<file path="src/rtl/vga_pkg.sv">
// rtl/vga_pkg.sv - shared types, default raster timing and test-pattern colours for the VGA scanout
// Contents:
//   rgb_t        4:4:4 colour, {r,g,b}
//   *_DEF        default 640x480 timing (pixels / lines) and derived totals and sync windows
//   bar_color()  colour of one of the eight vertical test bars, left to right
package vga_pkg;

    typedef struct packed {
        logic [3:0] r;
        logic [3:0] g;
        logic [3:0] b;
    } rgb_t;

    localparam int H_ACTIVE_DEF = 640;
    localparam int H_FP_DEF     = 16;
    localparam int H_SYNC_DEF   = 96;
    localparam int H_BP_DEF     = 48;
    localparam int V_ACTIVE_DEF = 480;
    localparam int V_FP_DEF     = 10;
    localparam int V_SYNC_DEF   = 2;
    localparam int V_BP_DEF     = 33;

    localparam int H_TOTAL_DEF      = H_ACTIVE_DEF + H_FP_DEF + H_SYNC_DEF + H_BP_DEF;
    localparam int V_TOTAL_DEF      = V_ACTIVE_DEF + V_FP_DEF + V_SYNC_DEF + V_BP_DEF;
    localparam int H_SYNC_START_DEF = H_ACTIVE_DEF + H_FP_DEF;
    localparam int H_SYNC_END_DEF   = H_SYNC_START_DEF + H_SYNC_DEF;
    localparam int V_SYNC_START_DEF = V_ACTIVE_DEF + V_FP_DEF;
    localparam int V_SYNC_END_DEF   = V_SYNC_START_DEF + V_SYNC_DEF;

    function automatic rgb_t bar_color(input logic [2:0] idx);
        case (idx)
            3'd0:    return rgb_t'(12'hFFF);
            3'd1:    return rgb_t'(12'hFF0);
            3'd2:    return rgb_t'(12'h0FF);
            3'd3:    return rgb_t'(12'h0F0);
            3'd4:    return rgb_t'(12'hF0F);
            3'd5:    return rgb_t'(12'hF00);
            3'd6:    return rgb_t'(12'h00F);
            default: return rgb_t'(12'h000);
        endcase
    endfunction

endpackage

</file>
<file path="src/rtl/vga_scanout_if.sv">
// rtl/vga_scanout_if.sv - scan-coordinate / pixel-return link between the scanout and the sprite cluster
// Signals:
//   x, y   current scan coordinates (driven by the scanout, modport master)
//   pixel  colour returned for x/y, {r,g,b} (driven by the sprite cluster, modport slave)
interface vga_scanout_if #(
    parameter int INT_WIDTH   = 16,
    parameter int COLOR_WIDTH = 12
) ();
    logic [INT_WIDTH-1:0]   x;
    logic [INT_WIDTH-1:0]   y;
    logic [COLOR_WIDTH-1:0] pixel;

    modport master (output x, output y, input pixel);
    modport slave  (input x, input y, output pixel);
endinterface

</file>
<file path="src/rtl/vga_timing.sv">
// rtl/vga_timing.sv - pixel-clock divider, h/v raster counters and sync/active decode
// Ports:
//   clk, rst      system clock, synchronous active-high reset
//   tick          one clk per pixel period (div == CLK_DIV-1); raster state moves on it
//   capture       clk on which the returned pixel for the current h/v is valid
//   h, v          raster counters
//   active        h/v inside the visible area
//   hs_on, vs_on  h/v inside the sync window (polarity applied by the caller)
//   vblank_next   blanking state of the line that v will hold after this tick
//   wrap          tick on which h and v both return to 0
module vga_timing #(
    parameter int H_ACTIVE      = 640,
    parameter int H_FP          = 16,
    parameter int H_SYNC        = 96,
    parameter int H_BP          = 48,
    parameter int V_ACTIVE      = 480,
    parameter int V_FP          = 10,
    parameter int V_SYNC        = 2,
    parameter int V_BP          = 33,
    parameter int CLK_DIV       = 4,
    parameter int PIXEL_LATENCY = 1,
    parameter int INT_WIDTH     = 16
) (
    input  logic                 clk,
    input  logic                 rst,
    output logic                 tick,
    output logic                 capture,
    output logic [INT_WIDTH-1:0] h,
    output logic [INT_WIDTH-1:0] v,
    output logic                 active,
    output logic                 hs_on,
    output logic                 vs_on,
    output logic                 vblank_next,
    output logic                 wrap
);
    localparam int H_TOTAL = H_ACTIVE + H_FP + H_SYNC + H_BP;
    localparam int V_TOTAL = V_ACTIVE + V_FP + V_SYNC + V_BP;
    localparam int H_SS    = H_ACTIVE + H_FP;
    localparam int H_SE    = H_SS + H_SYNC;
    localparam int V_SS    = V_ACTIVE + V_FP;
    localparam int V_SE    = V_SS + V_SYNC;
    localparam int DIV_W   = $clog2(CLK_DIV);

    logic [DIV_W-1:0]     div;
    logic                 h_last;
    logic                 v_last;
    logic [INT_WIDTH-1:0] v_after;

    assign tick    = (div == DIV_W'(CLK_DIV - 1));
    assign capture = (div == DIV_W'(PIXEL_LATENCY - 1));
    assign h_last  = (h == INT_WIDTH'(H_TOTAL - 1));
    assign v_last  = (v == INT_WIDTH'(V_TOTAL - 1));
    assign wrap    = tick && h_last && v_last;

    assign active = (h < INT_WIDTH'(H_ACTIVE)) && (v < INT_WIDTH'(V_ACTIVE));
    assign hs_on  = (h >= INT_WIDTH'(H_SS)) && (h < INT_WIDTH'(H_SE));
    assign vs_on  = (v >= INT_WIDTH'(V_SS)) && (v < INT_WIDTH'(V_SE));

    // Line number v will hold once this tick has been applied, so vblank
    // can be registered in step with y.
    assign v_after     = !h_last ? v : (v_last ? '0 : v + INT_WIDTH'(1));
    assign vblank_next = (v_after >= INT_WIDTH'(V_ACTIVE));

    always_ff @(posedge clk) begin
        if (rst) begin
            div <= '0;
            h   <= '0;
            v   <= '0;
        end else begin
            div <= tick ? '0 : div + DIV_W'(1);
            if (tick) begin
                if (h_last) begin
                    h <= '0;
                    v <= v_last ? '0 : v + INT_WIDTH'(1);
                end else begin
                    h <= h + INT_WIDTH'(1);
                end
            end
        end
    end
endmodule

</file>
<file path="src/rtl/vga_scanout.sv">
// rtl/vga_scanout.sv - VGA raster generator and registered pixel/sync output stage
// Ports:
//   clk, rst             system clock, synchronous active-high reset
//   scan                 vga_scanout_if.master: x/y out to the sprite cluster, pixel back
//   test_en              selects the colour-bar test pattern (only with VGA_TEST_PATTERN_EN)
//   vga_r/g/b, hs, vs    registered VGA pins, one pixel period behind x/y
//   vblank               high while y >= V_ACTIVE
//   frame_start          one-clk pulse when the raster wraps to 0,0
//   frame_count          completed frames, wrapping
// Build option: define VGA_TEST_PATTERN_EN to include the eight-bar test pattern.
module vga_scanout
    import vga_pkg::*;
#(
    parameter int H_ACTIVE      = H_ACTIVE_DEF,
    parameter int H_FP          = H_FP_DEF,
    parameter int H_SYNC        = H_SYNC_DEF,
    parameter int H_BP          = H_BP_DEF,
    parameter int V_ACTIVE      = V_ACTIVE_DEF,
    parameter int V_FP          = V_FP_DEF,
    parameter int V_SYNC        = V_SYNC_DEF,
    parameter int V_BP          = V_BP_DEF,
    parameter int CLK_DIV       = 4,
    parameter int PIXEL_LATENCY = 1,
    parameter int INT_WIDTH     = 16,
    parameter bit SYNC_POL      = 1'b0
) (
    input  logic                 clk,
    input  logic                 rst,
    vga_scanout_if.master        scan,
    input  logic                 test_en,
    output logic [3:0]           vga_r,
    output logic [3:0]           vga_g,
    output logic [3:0]           vga_b,
    output logic                 vga_hs,
    output logic                 vga_vs,
    output logic                 vblank,
    output logic                 frame_start,
    output logic [INT_WIDTH-1:0] frame_count
);
    logic                 tick;
    logic                 capture;
    logic [INT_WIDTH-1:0] h;
    logic [INT_WIDTH-1:0] v;
    logic                 active;
    logic                 hs_on;
    logic                 vs_on;
    logic                 vblank_next;
    logic                 wrap;
    rgb_t                 src_pixel;
    rgb_t                 cap;

    vga_timing #(
        .H_ACTIVE(H_ACTIVE), .H_FP(H_FP), .H_SYNC(H_SYNC), .H_BP(H_BP),
        .V_ACTIVE(V_ACTIVE), .V_FP(V_FP), .V_SYNC(V_SYNC), .V_BP(V_BP),
        .CLK_DIV(CLK_DIV), .PIXEL_LATENCY(PIXEL_LATENCY), .INT_WIDTH(INT_WIDTH)
    ) u_timing (
        .clk(clk), .rst(rst), .tick(tick), .capture(capture), .h(h), .v(v),
        .active(active), .hs_on(hs_on), .vs_on(vs_on),
        .vblank_next(vblank_next), .wrap(wrap)
    );

    // h/v are already registers that move only on tick, so x/y track them directly.
    assign scan.x = h;
    assign scan.y = v;

`ifdef VGA_TEST_PATTERN_EN
    logic [INT_WIDTH-1:0] bar_q;
    logic [2:0]           bar_idx;

    // Beyond the visible width the bar index is clamped; those pixels are blanked anyway.
    assign bar_q     = h / INT_WIDTH'(H_ACTIVE / 8);
    assign bar_idx   = (bar_q > INT_WIDTH'(7)) ? 3'd7 : bar_q[2:0];
    assign src_pixel = test_en ? bar_color(bar_idx) : rgb_t'(scan.pixel);
`else
    logic unused_test_en;
    assign unused_test_en = test_en;
    assign src_pixel      = rgb_t'(scan.pixel);
`endif

    // Capture lands mid-period; the following tick then registers colour and
    // syncs from the same h/v, giving one pixel period of delay for all pins.
    always_ff @(posedge clk) begin
        if (rst) begin
            cap         <= '0;
            vga_r       <= '0;
            vga_g       <= '0;
            vga_b       <= '0;
            vga_hs      <= ~SYNC_POL;
            vga_vs      <= ~SYNC_POL;
            vblank      <= 1'b0;
            frame_start <= 1'b0;
            frame_count <= '0;
        end else begin
            if (capture) begin
                cap <= src_pixel;
            end
            if (tick) begin
                vga_r  <= active ? cap.r : 4'h0;
                vga_g  <= active ? cap.g : 4'h0;
                vga_b  <= active ? cap.b : 4'h0;
                vga_hs <= hs_on ? SYNC_POL : ~SYNC_POL;
                vga_vs <= vs_on ? SYNC_POL : ~SYNC_POL;
                vblank <= vblank_next;
            end
            frame_start <= wrap;
            if (wrap) begin
                frame_count <= frame_count + INT_WIDTH'(1);
            end
        end
    end
endmodule

</file>
<file path="src/flat_wrapper.sv">
// flat-port wrapper written by rule: the top's interface ports become plain ports
module vga_scanout_flat import vga_pkg::*;
#(
    parameter int H_ACTIVE      = H_ACTIVE_DEF,
    parameter int H_FP          = H_FP_DEF,
    parameter int H_SYNC        = H_SYNC_DEF,
    parameter int H_BP          = H_BP_DEF,
    parameter int V_ACTIVE      = V_ACTIVE_DEF,
    parameter int V_FP          = V_FP_DEF,
    parameter int V_SYNC        = V_SYNC_DEF,
    parameter int V_BP          = V_BP_DEF,
    parameter int CLK_DIV       = 4,
    parameter int PIXEL_LATENCY = 1,
    parameter int INT_WIDTH     = 16,
    parameter bit SYNC_POL      = 1'b0
)
  (clk, rst, test_en, vga_r, vga_g, vga_b, vga_hs, vga_vs, vblank, frame_start, frame_count, scan_x, scan_y, scan_pixel);
  vga_scanout_if #(.INT_WIDTH(INT_WIDTH), .COLOR_WIDTH(12)) scan_i ();
  input  logic clk;
  input  logic rst;
  input  logic test_en;
  output logic [3:0] vga_r;
  output logic [3:0] vga_g;
  output logic [3:0] vga_b;
  output logic vga_hs;
  output logic vga_vs;
  output logic vblank;
  output logic frame_start;
  output logic [INT_WIDTH-1:0] frame_count;
  output wire logic [$bits(scan_i.x)-1:0] scan_x;
  output wire logic [$bits(scan_i.y)-1:0] scan_y;
  input wire logic [$bits(scan_i.pixel)-1:0] scan_pixel;
  assign scan_x = scan_i.x;
  assign scan_y = scan_i.y;
  assign scan_i.pixel = scan_pixel;
  vga_scanout #(.H_ACTIVE(H_ACTIVE), .H_FP(H_FP), .H_SYNC(H_SYNC), .H_BP(H_BP), .V_ACTIVE(V_ACTIVE), .V_FP(V_FP), .V_SYNC(V_SYNC), .V_BP(V_BP), .CLK_DIV(CLK_DIV), .PIXEL_LATENCY(PIXEL_LATENCY), .INT_WIDTH(INT_WIDTH), .SYNC_POL(SYNC_POL)) u_core (.clk(clk), .rst(rst), .scan(scan_i), .test_en(test_en), .vga_r(vga_r), .vga_g(vga_g), .vga_b(vga_b), .vga_hs(vga_hs), .vga_vs(vga_vs), .vblank(vblank), .frame_start(frame_start), .frame_count(frame_count));
endmodule
</file>
<file path="config.mk">
export PLATFORM = asap7
export DESIGN_NAME = vga_scanout_flat
export DESIGN_NICKNAME = d
export VERILOG_FILES = /design/src/rtl/vga_pkg.sv /design/src/rtl/vga_scanout_if.sv /design/src/rtl/vga_timing.sv /design/src/rtl/vga_scanout.sv /design/src/flat_wrapper.sv
export SDC_FILE = /design/constraint.sdc
export NUM_CORES = 1
export LEC_CHECK = 0
export BUFFER_PORTS_ARGS = -buffer_cell BUFx4_ASAP7_75t_R
export CORE_UTILIZATION = 42
export CORNER = TC
export DETAILED_ROUTE_END_ITERATION = 12
export PLACE_DENSITY = 0.66
export SKIP_CTS_REPAIR_TIMING = 1
export SLEW_MARGIN = 10
export SYNTH_ARGS = -nofsm -noshare
export SYNTH_HDL_FRONTEND = slang
export SYNTH_SLANG_ARGS = --single-unit
</file>
<file path="constraint.sdc">
# times in ps, capacitances in fF
create_clock -name clk -period 490 [get_ports clk]
set_input_delay 122.5 -clock clk [delete_from_list [all_inputs] [get_ports clk]]
set_output_delay 122.5 -clock clk [all_outputs]
set_load 3 [all_outputs]
</file>
### After elaboration in Yosys (flattened, before gate mapping)

Index checks and enable logic that the tools add are counted.

| storage, ports and cells | value |
|---|---|
| register bits | 78 |
| output and inout port bits | 64 |
| logic and storage cells | 43 |

| cells by class | value |
|---|---|
| add/sub/neg operators | 4 |
| magnitude comparators | 7 |
| eq/ne operators | 3 |
| muxes and demuxes | 8 |
| reductions and logical operators | 7 |

Operators with widths:

| operator | count |
|---|---|
| $add 16x1->16 const B | 3 |
| $mux 16 | 3 |
| $eq 16x10->1 const B | 2 |
| $ge 16x9->1 const B | 2 |
| $lt 16x10->1 const B | 2 |
| $lt 16x9->1 const B | 2 |
| $ge 16x10->1 const B | 1 |
| $mux 4 | 3 |
| $logic_and 1x1->1 | 5 |
| $add 2x1->2 const B | 1 |
| $eq 2x2->1 const B | 1 |
| $logic_not 2->1 | 1 |
| $mux 1 | 2 |
| $reduce_or 2->1 | 1 |

### Depth between registers and ports, before layout

Gate-level depths: netlist (run 1).

| depth | value |
|---|---|
| depth in word-level cells | 4 |
| depth in mapped cells | 8 |
| depth with buffers taken out | 6 |

### Modules after synthesis

A second synthesis (run 1) with hierarchy kept.

| second synthesis, totals | value |
|---|---|
| cell total of the unflattened synthesis | 447 |
| area, all modules | 56.264 µm² |

Modules (own cells, without submodules):

| module | instances | cells each | area each (µm²) | seq. area each (µm²) |
|---|---|---|---|---|
| vga_timing | 1 | 237 | 29.160 | 9.914 |
| vga_scanout | 1 | 210 | 27.104 | 12.830 |

### Worst setup path after synthesis (run 1)

Ideal clock, no wire load.

| timing path | value |
|---|---|
| path type | input -> register |
| start point | input port rst |
| end point | register u_core.vga_b[0] |
| data arrival time | 322.7 ps |
| data required time | 469.9 ps |
| setup slack | 147.2 ps |
| stages on the path | 8 |
| buffers on the path | 2 |
| cell sequence | BUFx2 > INVx1 > AND2x2 > AND3x1 > INVx1 > OR4x1 > BUFx2 > OAI22x1 |

RTL lines:

| item | RTL line | RTL |
|---|---|---|
| from (decl) | flat_wrapper.sv:20 | `input logic rst;` |
| to (signal assigned) | vga_scanout.sv:100 | `vga_b <= active ? cap.b : 4'h0;` |
| to (decl) | vga_scanout.sv:33 | `output logic [3:0] vga_b,` |

### Worst setup path in the final report (run 1)

| timing path | value |
|---|---|
| start point | register u_core.u_timing.h[3] |
| end point | register u_core.frame_count[14] |

| between the ends | value |
|---|---|
| cells in the longest elaborated chain, start to end | 3 |

Ends and longest elaborated chain:

| item | RTL line | RTL |
|---|---|---|
| from (decl) | vga_timing.sv:28 | `output logic [INT_WIDTH-1:0] h,` |
| from (signal assigned) | vga_timing.sv:76 | `h <= h + INT_WIDTH'(1);` |
| $eq 16x10->1 | vga_timing.sv:51 | `assign h_last = (h == INT_WIDTH'(H_TOTAL - 1));` |
| $logic_and 1x1->1 (2 in a row) | vga_timing.sv:53 | `assign wrap = tick && h_last && v_last;` |
| to (signal assigned) | vga_scanout.sv:107 | `frame_count <= frame_count + INT_WIDTH'(1);` |
| to (decl) | vga_scanout.sv:38 | `output logic [INT_WIDTH-1:0] frame_count` |

Every way passes these cells.
A chain may end at the register's enable or synchronous reset.

==> results of run 1 <==
flip-flops by register name, indices dropped and copies added (netlist names):
register,count
u_core.u_timing.h,16
u_core.frame_count,16
u_core.vga_g,4
u_core.vga_hs,1
u_core.vga_b,4
u_core.cap,12
u_core.vga_vs,1
u_core.vga_r,4
u_core.u_timing.v,16
u_core.vblank,1
u_core.u_timing.div,2
u_core.frame_start,1
worst max-delay path, cell delays in order, from the launching register on:
cell and delay, ps:
DFFHQNx1 78, OR2x2 37, OR5x1 65, OR3x2 56
OR4x1 70, NOR3x1 29, OA21x2 27
cell families after synthesis:
| logic type | Yosys count | share of synthesized area |
|---|---|---|
| buf+inv | 93 | 0.0879 |
| compound gates | 70 | 0.154 |
| simple gates | 169 | 0.291 |
| xor+xnor | 20 | 0.0581 |
| flops | 78 | 0.408 |
synthesized netlist by cell type, drive strengths merged:
master | instances | area share
AO21 | 6 | 0.0094
NAND2 | 27 | 0.042
AO211 | 1 | 0.0042
OA21 | 8 | 0.015
OR4 | 13 | 0.024
OAI21 | 15 | 0.031
NAND3 | 4 | 0.012
AND3 | 29 | 0.046
NOR3 | 4 | 0.012
AO32 | 2 | 0.0042
AOI21 | 3 | 0.0063
OR5 | 15 | 0.031
DFFHQN | 78 | 0.41
INV | 71 | 0.056
AND2 | 26 | 0.041
NOR2 | 12 | 0.019
OR2 | 11 | 0.017
AO31 | 1 | 0.0042
OA211 | 19 | 0.040
AND5 | 5 | 0.010
AO22 | 1 | 0.0024
AND4 | 4 | 0.0073
AO221 | 1 | 0.0026
BUF | 22 | 0.032
OAI22 | 12 | 0.031
XNOR2 | 20 | 0.058
OA31 | 1 | 0.0039
OR3 | 19 | 0.030
per-layer routing:
layer / vias to the layer above / routed length [microns]
M7: - / 0
M6: 0 / 0
M2: 2039 / 452
M3: 215 / 475
M1: 1595 / -
M5: 0 / 40
M4: 42 / 93
layout make-up:
type	instances	area [sq um]
fillers	672	63.5
multi-input cells	259	28.1
flip-flops and latches	78	22.7
repair buffers	80	8.12
inverters	71	3.12
well taps	84	2.45
clock buffers	10	1.04
clock inverters	6	0.744
final timing paths:
check | depth (start not counted) | startpoint | endpoint
worst max-delay path | 6 | u_core.u_timing.h[3]$_SDFFE_PP0P_ | u_core.frame_count[14]$_SDFFE_PP0P_
worst min-delay path | 1 | u_core.cap[6]$_SDFFE_PP0P_ | u_core.vga_g[2]$_SDFFE_PP0P_
worst max register to register | 6 | u_core.u_timing.h[3]$_SDFFE_PP0P_ | u_core.frame_count[14]$_SDFFE_PP0P_
worst min register to register | 1 | u_core.cap[6]$_SDFFE_PP0P_ | u_core.vga_g[2]$_SDFFE_PP0P_
report_power, final:
part	leakage (nW)	switching (mW)	total [mW]	internal, mW
combinational	48.9	0.0123	0.0241	0.0117
sequential	17.2	0.00417	0.197	0.193
clock	1.84	0.0718	0.115	0.0434
total	67.9	0.0883	0.336	0.248
==> metrics.md, run 1 <==
| Metric | Value |
|---|---|
| Status | completed |
| Hold Path Class | register to register |
| First-pass GRT wire length | 1720 microns |
| Post-DP HPWL | 780 microns |
| M2 Usage GRT | 0.173 |
| Pre-CTS setup slack | 115 ps |
| Pin count of the biggest net entering global routing | 56 |
| RSZ-0062 raised after global routing | no |
| Fin crit period | 375 ps |
| CTS Buf Count | 9 |
| Period utilization | 0.765 |
| Worst skew pair latency | 65 ps |
| H-tree Lvls | 3 |
| Wire length per cell | 1.81 microns |
| Area post-placement | 64.5 sq um |
| # rows | 42 |
| Max frequency | 2670 MHz |
| Total of max-cap violations | 0 |
| Detail Route Antenna Nets | 0 |
| Most frequent cells in the layout | BUFx4 (86), DFFHQNx1 (78), INVx1 (70) |
| Sequential fraction of the synthesis area | 0.408 |
| Slew Viols, Final | 0 |
| DR iter-0 viols | 108 |
| Vias in the first global route | 3,639 |
| Final setup vio count | 0 |
| M3 Usage GRT | 0.134 |
| Sum Neg Setup Slack | 0 ps |
| Residual DRC count | 0 |
| Syn_area_per_cell | 0.130 sq um |
| Crit start category | register |
| Tot Pwr | 336 uW |
| Die W | 13.5 microns |
| Max-slew headroom | 0.345 |
| I/O Pins | 79 |
| Die height | 13.5 microns |
| P_leak | 67.9 nW |
| Post-route cell area | 66.3 sq um |
| Critical Path Sink Type | register |
| Bufs on Longest Clock Path | 2 |
| Clock Pin Slew Worst Setup and Hold Paths | 26 ps |
| Port Buf Inserts | 77 |
| WL final | 1060 microns |
| Crit path DAT | 428 ps |
| Required time worst endpoint | 544 ps |
| Min setup slack post-route | 115 ps |
| GRT overflow | 0 |
| GPL Wtd Cong | 0.572 |
| GRT Total Usage | 0.0741 |
| Critical path type | register to register |
| M4 GRT Util | 0.0269 |
| CORE AREA | 130 sq um |
| Synth unique cells | 34 |
| CTS tree | built |
| Area growth, synth to finish | 19.0% |
| Power Density | 5070 nW/um^2 |
| CTS Sinks | 78 |
| Dpl cells | 572 |
| Post-DR vias/cell | 6.62 |
| Initial core utilization | 0.429 |
| Via count | 3,891 |
| Layout cell share with drive strength beyond 1 | 0.367 |
| Max VDD drop | 1.84 mV |
| # diodes | 0 |
| Grt peak-use layer | M2 |
| Post-synthesis register bit count | 78 |
| Min Hold Slack | 50.6 ps |
| Reg2Reg Setup Slack | 115 ps |
| # nets final | 514 |
| Syn_nets | 445 |
| Initial DRT Pass Iterations | 4 |
| Mapped cell area | 55.7 sq um |
| Tightest Pin Transition | 210 ps |
| Total die area | 183 sq um |
| Synth warn | 1 |
| Critical Path Fanout Max | 8 |
| Hold Fails Final Rpt | 0 |
| Cell count after synthesis | 430 |
| Clock root cell | BUFx4 |
| Layout Utilization | 0.511 |
| Worst Skew | 4.50 ps |
| Commonest non-fill, non-tap cell in the layout | BUFx4 |
| Fin cells | 588 |
Note: power is estimated with default switching activity, not from simulation.
==> run 2: changes to the inputs <==
Settings changed: PLACE_DENSITY 0.66 to 0.69.
Clock period 490 ps to 320 ps, I/O delays scaled along.
==> run 2 against run 1 <==
Net effect:
- maximum frequency increased by 19%
- register-to-register slack got worse by 110 ps
- first-iteration DRC count decreased by 40%
- clock-buffer cell count increased by 4
- clock skew decreased by 0.24 ps
- clock power increased by 140%
- setup slack got worse by 110 ps
==> metrics.md, run 2 (synthesis gave the netlist of run 1 again) <==
| Metric | Value |
|---|---|
| Int Pwr | 479 uW (+93%) |
| Worst Hold Launch | rst |
| Clock Pin Slew Worst Setup and Hold Paths | 26 ps (about the same) |
| Tot Pwr | 616 uW (+83%) |
| Initial core utilization | 0.429 (unchanged) |
| Sum Neg Setup Slack | 0 ps (unchanged) |
| Critical Path Sink Type | register |
| Clock root cell | BUFx4 |
| Power Density | 8510 nW/um^2 (+68%) |
| Top flop regs | u_core.frame_count x16, u_core.u_timing.h x16, u_core.u_timing.v x16 |
| Fin cells | 641 (+9.0%) |
| CTS tree | built |
| Worst setup path startpoint | u_core.u_timing.h[1]$_SDFFE_PP0P_ |
| Hold Fails Final Rpt | 0 (unchanged) |
| Sw Share | 0.222 (-0.0410) |
| # rows | 42 (unchanged) |
| Fin crit period | 315 ps (-60.1 ps) |
| First-pass GRT wire length | 1840 microns (+7.0%) |
| Clock Power Share | 0.445 (+0.102) |
| Max VDD drop | 3.17 mV (+72%) |
| Status | completed |
| Period utilization | 0.983 (+0.218) |
| GRT Total Usage | 0.0783 (+0.00427) |
| Critical path type | register to register |
| Via count | 4,185 (+7.6%) |
| Worst r2r src | u_core.u_timing.h[1]$_SDFFE_PP0P_ |
| Max frequency | 3180 MHz (+19%) |
| Hold Path Class | input port to register |
| Total die area | 183 sq um (unchanged) |
| Max-slew headroom | 0.700 (+0.355) |
| WHS Path Cells | 3 (+2) |
| M2 wire length | 447 microns (-1.1%) |
| Hold endpoint | u_core.u_timing.h[15]$_SDFFE_PP0P_ |
| DR iter-0 viols | 65 (-40%) |
| Total of max-cap violations | 0 (unchanged) |
| Slew Viols, Final | 0 (unchanged) |
| Wire length per cell | 1.75 microns (-3.1%) |
| Final setup vio count | 0 (unchanged) |
| Crit start category | register |
| Seq pwr share | 0.489 (-0.097) |
| Worst skew pair latency | 66 ps (about the same) |
| Critical Path Fanout Max | 6 (-2) |
| Most frequent cells in the layout | BUFx4 (86), DFFHQNx1 (78), INVx1 (70) |
| H-tree Lvls | 3 (unchanged) |
| Worst Skew | 4.27 ps (-0.236 ps) |
| Layout cell share with drive strength beyond 1 | 0.431 (+0.0638) |
| P_leak | 81.3 nW (+20%) |
| WL final | 1120 microns (+5.6%) |
| WL M4 | 104 microns (+12%) |
| Vias in the first global route | 4,056 (+11%) |
| Die W | 13.5 microns (unchanged) |
| P_sw | 136 uW (+54%) |
| Initial DRT Pass Iterations | 3 (-1) |
| Post-DR vias/cell | 6.53 (-1.3%) |
| CTS Buf Count | 9 (unchanged) |
| # nets final | 567 (+10%) |
| Crit path DAT | 369 ps (-59 ps) |
| CTS Sinks | 78 (unchanged) |
| Bufs on Longest Clock Path | 2 (unchanged) |
| WL M3 | 537 microns (+13%) |
| Min Hold Slack | 50.3 ps (-0.308 ps) |
| Worst reg2reg path depth | 7 (+1) |
| Detail Route Antenna Nets | 0 (unchanged) |
| Reg2Reg Setup Slack | 5 ps (-110 ps) |
| # diodes | 0 (unchanged) |
| Commonest non-fill, non-tap cell in the layout | BUFx4 |
| Pin count of the biggest net entering global routing | 56 (unchanged) |
| Tightest Pin Transition | 96.1 ps (-114 ps) |
| Combinational Power Share | 0.065 (-0.007) |
| GPL Wtd Cong | 0.571 (-0.14%) |
| CORE AREA | 130 sq um (unchanged) |
| Port Buf Inserts | 77 (unchanged) |
| GRT overflow | 0 (unchanged) |
| Post-DP HPWL | 850 microns (+9.0%) |
| Area growth, synth to finish | 29.9% |
| Worst reg2reg endpoint | u_core.u_timing.v[3]$_SDFFE_PP0P_ |
| Residual DRC count | 0 (unchanged) |
| Required time worst endpoint | 375 ps (-169 ps) |
| Dpl cells | 622 (+8.7%) |
| Die height | 13.5 microns (unchanged) |
| I/O Pins | 79 (unchanged) |
-- run 2: cell count changes in the layout (fill, tap and decap cells not counted), sizes merged --
cell / previous run / this run
INV: 76 / 72
BUF: 90 / 147
-- run 2: critical path, stage by stage (launching register included) --
cell and delay [ps]:
DFFHQNx1 64, OR2x2 30, OR5x1 51, OR3x2 42
BUFx4f 25, OR4x1 41, XNOR2x2 31, AND2x2 19
-- run 2: power groups by stage --
stage	clock network, mW	logic (mW)	registers [mW]
after floorplan	0	0.0280	0.314
after global placement	0	0.0400	0.313
after detailed placement	0	0.0403	0.314
after CTS	0.277	0.0405	0.301
after global routing	0.287	0.0425	0.302
final	0.274	0.0403	0.301
-- run 2: stage by stage --
step	setup slack (ps)	util	cell area (sq um)
after floorplan	-12.4	-	55.8
after global placement	1.73	0.532	69.0
after detailed placement	0.499	0.532	69.0
after CTS	-0.190	0.554	72.0
after global routing	-0.511	0.557	72.4
final	5.35	0.557	72.4
-- run 2: worst max-delay path by stage --
stage / slack (ps) / cells after the start / endpoint
detailed placement: 0.5 / 7 / u_core.u_timing.v[15]$_SDFFE_PP0P_
global route: -0.5 / 7 / u_core.u_timing.v[3]$_SDFFE_PP0P_
global placement: 2 / 7 / u_core.u_timing.v[15]$_SDFFE_PP0P_
finish: 5 / 7 / u_core.u_timing.v[3]$_SDFFE_PP0P_
floorplan: -12 / 8 / u_core.frame_count[14]$_SDFFE_PP0P_
CTS: -0.2 / 7 / u_core.u_timing.v[3]$_SDFFE_PP0P_
-- run 2: cell type report --
type,instances,area (sq um)
Inverter,71,3.12
Tap cell,84,2.45
Timing Repair Buffer,133,12.9
Clock buffer,14,2.51
Clock inverter,2,0.437
Multi-Input combinational cell,259,28.2
Fill cell,675,57.5
Sequential cell,78,22.7
-- run 2: metal layers --
metal | global-route usage | part of all wire | up-vias
M6 | 0 | 0 | 0
M4 | 0.0395 | 0.093 | 47
M1 | - | - | 1701
M5 | 0.0226 | 0.029 | 0
M7 | 0 | 0 | -
M3 | 0.152 | 0.48 | 218
M2 | 0.170 | 0.40 | 2219
